[src/rtl/dac_pair_spi_driver.sv]
// Serialises 14-bit A/B sample pairs into two SPI frames and then fires one
// shared ldac_n strobe so both DAC channels update together.
module dac_pair_spi_driver #(
  parameter int unsigned CLK_DIV     = 2,
  parameter int unsigned GAP_CYCLES  = 2,
  parameter int unsigned LDAC_CYCLES = 2
) (
  input  logic        clk,
  input  logic        rst_n,
  input  logic        en,
  input  logic        sample_valid,
  input  logic [13:0] din_a,
  input  logic [13:0] din_b,
  output logic        sample_ready,
  output logic        sclk,
  output logic        sync_n,
  output logic        sdata,
  output logic        ldac_n,
  output logic        busy,
  output logic        pair_done
);

  localparam int unsigned CNT_W   = 8;
  localparam int unsigned BIT_W   = 4;
  localparam int unsigned DATA_W  = 14;
  localparam int unsigned SHIFT_W = 16;

  localparam logic [CNT_W-1:0] DIV_LAST  = CNT_W'(CLK_DIV - 1);
  localparam logic [CNT_W-1:0] GAP_LAST  = CNT_W'(GAP_CYCLES - 1);
  localparam logic [CNT_W-1:0] LDAC_LAST = CNT_W'(LDAC_CYCLES - 1);
  localparam logic [BIT_W-1:0] BIT_LAST  = BIT_W'(SHIFT_W - 1);

  typedef enum logic [2:0] {
    IDLE,
    FRAME_A,
    GAP,
    FRAME_B,
    LDAC
  } state_t;

  state_t              state;
  logic [DATA_W-1:0]   hold_a;
  logic [DATA_W-1:0]   hold_b;
  logic                hold_full;
  logic [DATA_W-1:0]   latch_b;
  logic [SHIFT_W-1:0]  shift;
  logic [CNT_W-1:0]    div_cnt;
  logic [CNT_W-1:0]    cnt;
  logic [BIT_W-1:0]    bit_cnt;
  logic                capture;
  logic                load;

  assign sample_ready = en & ~hold_full;
  assign capture      = sample_valid & sample_ready;
  assign load         = (state == IDLE) & hold_full;

  // Single-entry holding register; a capture takes priority over the load clear.
  always_ff @(posedge clk or negedge rst_n) begin
    if (!rst_n) begin
      hold_full <= 1'b0;
      hold_a    <= '0;
      hold_b    <= '0;
    end else if (capture) begin
      hold_full <= 1'b1;
      hold_a    <= din_a;
      hold_b    <= din_b;
    end else if (load) begin
      hold_full <= 1'b0;
    end
  end

  // Frame sequencer: every output is updated on the edge that enters its state.
  always_ff @(posedge clk or negedge rst_n) begin
    if (!rst_n) begin
      state     <= IDLE;
      latch_b   <= '0;
      shift     <= '0;
      div_cnt   <= '0;
      cnt       <= '0;
      bit_cnt   <= '0;
      sclk      <= 1'b0;
      sdata     <= 1'b0;
      sync_n    <= 1'b1;
      ldac_n    <= 1'b1;
      busy      <= 1'b0;
      pair_done <= 1'b0;
    end else begin
      pair_done <= 1'b0;
      case (state)
        IDLE: begin
          if (hold_full) begin
            shift   <= {2'b00, hold_a};
            latch_b <= hold_b;
            sdata   <= 1'b0;
            sclk    <= 1'b0;
            sync_n  <= 1'b0;
            div_cnt <= '0;
            bit_cnt <= '0;
            busy    <= 1'b1;
            state   <= FRAME_A;
          end
        end
        FRAME_A, FRAME_B: begin
          if (div_cnt != DIV_LAST) begin
            div_cnt <= div_cnt + 1'b1;
          end else begin
            div_cnt <= '0;
            if (!sclk) begin
              sclk <= 1'b1;
            end else if (bit_cnt != BIT_LAST) begin
              // Next bit: rotate so the upcoming MSB lands in shift[15].
              sclk    <= 1'b0;
              bit_cnt <= bit_cnt + 1'b1;
              shift   <= {shift[SHIFT_W-2:0], shift[SHIFT_W-1]};
              sdata   <= shift[SHIFT_W-2];
            end else begin
              sclk   <= 1'b0;
              sdata  <= 1'b0;
              sync_n <= 1'b1;
              cnt    <= '0;
              if (state == FRAME_A) begin
                state <= GAP;
              end else begin
                ldac_n    <= 1'b0;
                pair_done <= (LDAC_LAST == '0);
                state     <= LDAC;
              end
            end
          end
        end
        GAP: begin
          if (cnt != GAP_LAST) begin
            cnt <= cnt + 1'b1;
          end else begin
            shift   <= {2'b01, latch_b};
            sdata   <= 1'b0;
            sync_n  <= 1'b0;
            div_cnt <= '0;
            bit_cnt <= '0;
            state   <= FRAME_B;
          end
        end
        LDAC: begin
          if (cnt != LDAC_LAST) begin
            cnt       <= cnt + 1'b1;
            pair_done <= ((cnt + 1'b1) == LDAC_LAST);
          end else begin
            ldac_n <= 1'b1;
            busy   <= 1'b0;
            state  <= IDLE;
          end
        end
        default: begin
          state <= IDLE;
        end
      endcase
    end
  end

endmodule

[config.mk]
export PLATFORM = ihp-sg13g2
export DESIGN_NAME = dac_pair_spi_driver
export DESIGN_NICKNAME = d
export VERILOG_FILES = /design/src/rtl/dac_pair_spi_driver.sv
export SDC_FILE = /design/constraint.sdc
export NUM_CORES = 1
export LEC_CHECK = 0
export BUFFER_PORTS_ARGS = -buffer_cell sg13g2_buf_4
export CORE_MARGIN = 18
export CORE_UTILIZATION = 55
export CTS_CLUSTER_DIAMETER = 120
export DETAILED_ROUTE_END_ITERATION = 10
export MAX_ROUTING_LAYER = Metal4
export PLACE_DENSITY = 0.89
export SLEW_MARGIN = 15
export SYNTH_ARGS = -nofsm -noshare
export SYNTH_HDL_FRONTEND = slang
export SYNTH_SLANG_ARGS = --single-unit
[constraint.sdc]
create_clock -name clk -period 1.5 [get_ports clk]
set_input_delay 0.15 -clock clk [delete_from_list [all_inputs] [get_ports clk]]
set_output_delay 0.15 -clock clk [all_outputs]
set_load 0.02 [all_outputs]
Word-level counts from Yosys, hierarchy flattened:

Cells that the tools add are included.

* $add $sub $neg: 3
* shift operators: 0
* $lt $le $gt $ge: 0
* div/mod/pow operators: 0
* muxes and demuxes: 54
* equality and inequality tests: 17
* bitwise operators: 4
* reduce and logical (&&, ||, !) cells: 19
* multiply operators: 0

Operators with widths (count)
* 2-to-1 mux 16 bit: 5
* 2-to-1 mux 8 bit: 7
* case mux 16 bit (3 select lines): 1
* case mux 8 bit (3 select lines): 1
* AND reduction 6 bit: 4
* 2-to-1 mux 3 bit: 7
* 2-to-1 mux 1 bit: 20
* 2-to-1 mux 4 bit: 5
* adder 8 x 1 -> 8 bit, second input constant: 2
* != test 2 bit, second input constant: 8
* != test 8 x 1 -> 1 bit, second input constant: 2
* case mux 8 bit (2 select lines): 1
* case mux 3 bit (4 select lines): 1
* case mux 4 bit (3 select lines): 1
* AND reduction 5 bit: 2
* nonzero test 2 bit: 5
* AND reduction 3 bit: 3
* == test 8 x 1 -> 1 bit, second input constant: 1
* == test 3 x 2 -> 1 bit, second input constant: 2
* case mux 1 bit (2 select lines): 3
* case mux 1 bit (3 select lines): 2
* adder 4 x 1 -> 4 bit, second input constant: 1
* != test 4 bit, second input constant: 1
* OR reduction 2 bit: 2
* other kinds (8): 10

* flip-flop bits (word level): 88
* bits of input ports: 32
* ROM bits: 0
* output and inout port bits: 7
* bits in writable memories: 0
* memories: 0
* bits in latches: 0
* logic and storage cells: 112

Longest topological paths before layout:

Gate-level depths: netlist of run 1.

* word-level depth: 6
* mapped depth: 8
* mapped depth without buffers: 5

Worst setup path after synthesis of run 1:

No wires, ideal clock.

* path kind: flip-flop to flip-flop
* start: register div_cnt[3]
* end: register bit_cnt[0]
* stages on the path, launching flop included: 8
* clock period less this slack: 1.240 ns
* arrival time: 1.117 ns
* required time: 1.377 ns
* setup slack: 0.260 ns
* path buffers: 2
* path through: dfrbpq_1 nor4_2 nand4_1 o21ai_1 nand2_2 buf_8 buf_16 mux2_2

* cells in the longest elaborated chain, start to end: 3

Ends and longest elaborated chain
* from (decl): line 47 `logic [CNT_W-1:0] div_cnt;`
* from (signal assigned): line 105 `div_cnt <= div_cnt + 1'b1;`
* != test 8 x 1 -> 1 bit: line 104 `if (div_cnt != DIV_LAST) begin`
* != test 2 bit (no line)
* AND reduction 6 bit (no line)
* to (signal assigned): line 113 `bit_cnt <= bit_cnt + 1'b1;`
* to (decl): line 49 `logic [BIT_W-1:0] bit_cnt;`

Every way passes these cells.
A chain may end at the register's enable or synchronous reset.

Worst setup path in the final report of run 1:

* start: register div_cnt[3]
* end: register shift[3]

* cells in the longest elaborated chain, start to end: 3

Ends and longest elaborated chain
* != test 8 x 1 -> 1 bit: line 104
* != test 2 bit (no line)
* AND reduction 6 bit (no line)
* to (signal assigned): line 92 `shift <= {2'b00, hold_a};`
* to (signal assigned): line 114 `shift <= {shift[SHIFT_W-2:0], shift[SHIFT_W-1]};`
* to (signal assigned): line 135 `shift <= {2'b01, latch_b};`
* to (decl): line 46 `logic [SHIFT_W-1:0] shift;`

Every way passes these cells.

==> results of run 1 <==
[worst reg2reg max path, stage delays in order, from the launching register on]
cell      delay (ns)
dfrbpq_1        0.23
nor4_2          0.21
nand4_1         0.19
o21ai_1         0.19
nand2_2         0.15
buf_4           0.14
mux2_2          0.16
[timing repair]
action                     CTS  global route
hold endpoints to repair    19            10
setup endpoints to repair    0            12
hold buffers                19             9
setup buffers                0             4
[registers in the layout, indices dropped and copies added (netlist names), 3 cells and up]
register and flops:
div_cnt 8, latch_b 14, bit_cnt 4, hold_b 14, hold_a 14, shift 16
cnt 8, state 3
[metal layers]
metal,part of all wire [%],vias to the layer above,routed length (um),global-route usage [%]
Metal1,-,1630,-,-
Metal2,55,1461,7381,21.92
Metal3,40,132,5417,11.51
Metal4,5.3,0,722,0.03925
Metal5,0,-,0,-
[area by class of cell]
cell class                 instances  area, um^2
sequential                        88        4311
fill                             538        4064
multi-input combinational        247        2878
timing repair buffer             118        1397
clock buffer                      17       391.9
inverter                          16       87.09
clock inverter                     8       43.55
[cells by family after synthesis]
family,after synthesis
xor gates and xnor gates,3
DFF,88
muxes,59
buffers and inverters,35
and+or+nand+nor,106
AOI/OAI and AO/OA,79
[cells in the mapped netlist]
cell type	instances
nor4_1	2
a21oi_1	20
nor3_2	1
dfrbpq_1	88
and4_1	4
buf_8	2
xnor2_1	3
mux2_1	51
nand4_1	5
buf_1	16
nor2b_1	14
o21ai_1	34
a21o_1	4
mux2_2	8
buf_16	1
a221oi_1	1
nand2_1	28
a21oi_2	1
nand3_1	10
nor3_1	4
a22oi_1	19
and3_1	5
nor4_2	2
or4_1	1
inv_1	16
nor2_1	17
or2_1	4
nand2_2	1
nand2b_1	6
and2_1	2
[through the flow]
stage          worst slack [ns]  power (mW)  hold slack, ns  area (um^2)
2_1_floorplan            0.2597       3.940          0.2470         7484
3_3_place_gp             0.1807       4.086          0.2832         8187
3_5_place_dp            0.07993       4.118          0.2881         8187
4_1_cts                 0.06870       5.538       0.0005239         8932
5_1_grt                 0.02092       5.718       -0.006764         9108
6_report                 0.1042       5.526         0.03092         9108
[power breakdown]
part           total [mW]  internal (mW)  switching [mW]
Combinational       0.381          0.264           0.116
Sequential           3.76           3.62           0.138
Clock                1.39          0.820           0.568
Total                5.53           4.70           0.822
[placed cells by master, fill, tap and decap left out, types with 14 or more instances in the layout]
cell,netlist,routed
a22oi_1,19,19
buf_8,2,16
dfrbpq_1,88,88
nand2_1,28,28
buf_4,0,40
mux2_1,51,51
a21oi_1,20,20
buf_1,16,49
dlygate4sd3_1,0,28
nor2_1,17,17
o21ai_1,34,34
inv_1,16,24
nor2b_1,14,14
[worst paths after layout]
path                                        startpoint                endpoint  depth (start not counted)
worst min-delay path                          din_a[1]   hold_a[1]$_DFFE_PN0P_                          2
max in group asynchronous                        rst_n  div_cnt[1]$_DFFE_PN0P_                          4
worst min register to register  bit_cnt[3]$_DFFE_PN0P_  bit_cnt[3]$_DFFE_PN0P_                          2
worst max register to register  div_cnt[3]$_DFFE_PN0P_    shift[3]$_DFFE_PN0P_                          6
min in group asynchronous                        rst_n  latch_b[8]$_DFFE_PN0P_                          2
worst max-delay path            div_cnt[3]$_DFFE_PN0P_    shift[3]$_DFFE_PN0P_                          6
==> impl_metrics.json, run 1 <==
{
  "finalHoldViolations": 0,
  "drt_wl_total_um": 13520,
  "leakage_nw": 333.5,
  "syn_area_um2": 7484,
  "grt_pass1_wl_um": 21460,
  "synth_comb_area_leader": "multiplexers",
  "tap_cells": 0,
  "initial_core_util_pct": 56.82,
  "synth.top_cell.area_share_pct": 57.61,
  "critPathMaxStageDelay_ns": 0.23,
  "cp_top_family": "simple AND/OR/NAND/NOR gates",
  "worst-path-max-fanout": 8,
  "cp.required_ns": 1.71,
  "drv_slew": 0,
  "wl_per_cell_um": 27.37,
  "synth_area_leaders": "dfrbpq_1 (58%), mux2_1 (12%), o21ai_1 (4.1%)",
  "min_period_over_period_pct": 93.06,
  "drive_gt1_share_pct": 14.37,
  "clock_latency_ns": 0.34,
  "numCtsBuffers": 17,
  "die_x_um": 152.7,
  "grt_pass1_vias": 3254,
  "synth-seq-area-share_pct": 57.61,
  "tightest_slew_ns": 0.3061,
  "final.min_clock_period_ns": 1.396,
  "hpwlAfterDp_um": 10050,
  "finalSetupViolCount": 0,
  "drt_iter0_drc": 326,
  "io_buffers": 38,
  "pin_count": 39,
  "area_growth_pct": 21.70,
  "critPathLaunchType": "register",
  "clockBufferDepth": 2,
  "grt-ovfl-total": 0,
  "synthCells": 370,
  "die_h_um": 152.7,
  "fmax_ghz": 0.7164,
  "rrSetupSlack_ns": 0.10,
  "synth_xor_xnor_area_share_pct": 0.5819,
  "post_synth_and_or_nand_nor_area_fraction_pct": 13.00,
  "critPathKind": "reg -> reg",
  "violations": "fanout limit",
  "maxCapViolations": 0,
  "drv_fanout": 1,
  "synth-seq-cells": 88,
  "path_buf_inv": 1,
  "yosys.area.top_type": "dfrbpq_1",
  "htreeDepth": 4,
  "dr_total_vias": 3223,
  "post_drt_via_cell_ratio": 6.524,
  "num_rows": 30,
  "final_cell_count_no_fill": 494,
  "status": "finished, violations left",
  "remaining_drc_errors": 0,
  "diodes": 0,
  "cts_resized": 0,
  "arrival_ns": 1.61,
  "finClkSkew_ns": 0.006176,
  "hold_class": "in -> reg",
  "worstPathCellList": "nor4_2, nand4_1, o21ai_1, nand2_2, buf_4, mux2_2",
  "cts_root_buf": "buf_4",
  "grt_usage_pct": 11.19,
  "maxSlewHeadroom_pct": 87.79,
  "dp.cells": 437,
  "fin_nets": 520,
  "first_pass_iters": 4,
  "powerDensity_nw_per_um2": 606.7,
  "cts_sinks": 88,
  "synth_compound_area_share_pct": 10.37,
  "antenna_found_initial": 0,
  "grt_max_degree": 17,
  "die-area_um2": 23300,
  "syn_nets": 402,
  "design.core.area_um2": 13170,
  "critPathSlowestCell": "dfrbpq_1",
  "gp_congestion": 0.6195,
  "tns_ns": 0,
  "yosysWarningCount": 1,
  "rsz0062_at_grt": "false",
  "route.antenna.remaining_nets": 0,
  "fin_util_pct": 69.15,
  "synthDistinctLibCells": 30,
  "end_kind": "register",
  "synthMuxAreaShare_pct": 14.50,
  "vdd_drop_max_v": 0.007002,
  "tritoncts": "done",
  "syn_area_per_cell_um2": 20.23,
  "clk_pin_slew_worst_paths_ns": 0.04
}
No activity file was read; power rests on OpenSTA's default activity.
==> inputs of run 2 (changes only) <==
--- a/config.mk
+++ b/config.mk
@@ -7,11 +7,11 @@
 export LEC_CHECK = 0
 export BUFFER_PORTS_ARGS = -buffer_cell sg13g2_buf_4
 export CORE_MARGIN = 18
-export CORE_UTILIZATION = 55
+export CORE_UTILIZATION = 52
 export CTS_CLUSTER_DIAMETER = 120
 export DETAILED_ROUTE_END_ITERATION = 10
 export MAX_ROUTING_LAYER = Metal4
-export PLACE_DENSITY = 0.89
+export PLACE_DENSITY = 0.86
 export SLEW_MARGIN = 15
 export SYNTH_ARGS = -nofsm -noshare
 export SYNTH_HDL_FRONTEND = slang
==> run 2 against run 1 <==
The run still ends with fanout limit unresolved. Fmax rose by 1.8%. Die area rose by 4.4%. Cell count fell by 1.0%. Non-clock buffer count fell by 5. Final area barely moved. Count of clock-buffer cells in the layout did not move. Clock power barely moved. Sequential power barely moved. Register-to-register slack improved by 0.02 ns. Sequential share of layout area barely moved. Power barely moved.
==> impl_metrics.json, run 2 (synthesis gave the netlist of run 1 again) <==
{
  "tightest_slew_ns": 0.3066,
  "clk_pin_slew_worst_paths_ns": 0.04,
  "startpoint": "cnt[1]$_DFFE_PN0P_",
  "most-common-layout-cells": "dfrbpq_1 (88), mux2_1 (51), buf_4 (41), buf_1 (37), o21ai_1 (34)",
  "tritoncts": "done",
  "critPathKind": "reg -> reg",
  "first_pass_iters": 5,
  "antenna_found_initial": 0,
  "die-area_um2": 24330,
  "status": "finished, violations left",
  "min_period_over_period_pct": 91.43,
  "use_metal4_pct": 0.03782,
  "grt_pass1_wl_um": 20680,
  "r2r-start": "cnt[1]$_DFFE_PN0P_",
  "initial_core_util_pct": 53.44,
  "cts_root_buf": "buf_4",
  "design.core.area_um2": 14010,
  "drv_fanout": 1,
  "grt-ovfl-total": 0,
  "worst-path-max-fanout": 6,
  "fmax_ghz": 0.7291,
  "hold_ws_ns": 0.02385,
  "largest_reg_flops": 16,
  "route.antenna.remaining_nets": 0,
  "tap_cells": 0,
  "final_common_cell": "dfrbpq_1",
  "hpwlAfterDp_um": 9469,
  "dpl-instance-area_um2": 8212,
  "remaining_drc_errors": 0,
  "wl_per_cell_um": 26.73,
  "cts_sinks": 88,
  "htreeDepth": 4,
  "finalSetupViolCount": 0,
  "finalHoldViolations": 0,
  "final_area_um2": 9105,
  "cts_setup_buffers": 0,
  "use_metal2_pct": 19.80,
  "leakage_nw": 385.9,
  "tns_ns": 0,
  "clock_latency_ns": 0.33,
  "worstHoldStart": "din_b[0]",
  "maxSlewHeadroom_pct": 87.77,
  "fin_nets": 515,
  "rsz0062_at_grt": "false",
  "powerDensity_nw_per_um2": 607.2,
  "drt_wl_total_um": 13070,
  "grt_pass1_vias": 3228,
  "dr_total_vias": 3181,
  "end_kind": "register",
  "vdd_drop_max_v": 0.009814,
  "arrival_ns": 1.59,
  "maxCapViolations": 0,
  "drv_slew": 0,
  "area_growth_pct": 21.65,
  "die_x_um": 156.0,
  "cp.required_ns": 1.72,
  "die_h_um": 156.0,
  "grt.busiest_layer": "Metal2",
  "drt_iter0_drc": 197,
  "critPathLaunchType": "register",
  "gp_congestion": 0.6209,
  "hold_class": "in -> reg",
  "grt_max_degree": 17,
  "violations": "fanout limit",
  "use_metal3_pct": 10.98,
  "final.min_clock_period_ns": 1.371,
  "grt_usage_pct": 10.34,
  "diodes": 0,
  "regMostFlops": "shift",
  "drive_gt1_share_pct": 15.95,
  "numCtsBuffers": 17,
  "finClkSkew_ns": 0.003082,
  "num_rows": 31,
  "io_buffers": 38,
  "post_drt_via_cell_ratio": 6.505,
  "clockBufferDepth": 2,
  "pin_count": 39
}
==> run 2: cell type report <==
cell class | instances | area [um^2]
Timing Repair Buffer | 113 | 1393
Inverter | 16 | 87.09
Sequential cell | 88 | 4311
Clock inverter | 8 | 43.55
Multi-Input combinational cell | 247 | 2878
Clock buffer | 17 | 391.9
Fill cell | 600 | 4901
==> run 2: critical path: stages, from the launching register on <==
cell,delay (ns)
dfrbpq_1,0.21
nor4_2,0.20
nand4_1,0.28
a21oi_2,0.13
nand2_2,0.13
buf_2,0.15
mux2_2,0.15
==> run 2: metrics by stage <==
stage	total power, mW	std cells	setup WS [ns]	util, %
after floorplan	3.940	370	0.2597	-
after global placement	4.085	436	0.1921	58.63
after detailed placement	4.104	436	0.1430	58.63
after CTS	5.524	478	0.1477	63.73
after global routing	5.712	489	0.01276	65.01
final	5.528	489	0.1285	65.01
==> run 2: worst paths after layout <==
kind                            cells past startpoint  slack, ns                      to
worst max register to register                      6       0.13    shift[1]$_DFFE_PN0P_
worst min-delay path                                2       0.02   hold_b[0]$_DFFE_PN0P_
max in group asynchronous                           4       0.64      cnt[3]$_DFFE_PN0P_
min in group asynchronous                           2       0.40  latch_b[3]$_DFFE_PN0P_
worst min register to register                      2       0.30        busy$_DFFE_PN0P_
worst max-delay path                                6       0.13    shift[1]$_DFFE_PN0P_
==> run 2: metal layers <==
layer | vias to the layer above | routed length (um) | part of all wire (%)
Metal4 | 0 | 675 | 5.2
Metal3 | 110 | 5254 | 40
Metal2 | 1457 | 7141 | 55
Metal1 | 1614 | - | -
Metal5 | - | 0 | 0
==> run 2: where the power goes <==
group	internal [mW]	total (mW)	switching, mW
combinational	0.265	0.373	0.107
clock	0.820	1.40	0.576
sequential	3.62	3.76	0.140
==> run 2: repair_timing <==
action,4_1_cts,5_1_grt
hold buffers,17,11
endpoints found under the hold margin,17,14
endpoints found under the setup margin,0,0
gates resized for setup,0,0
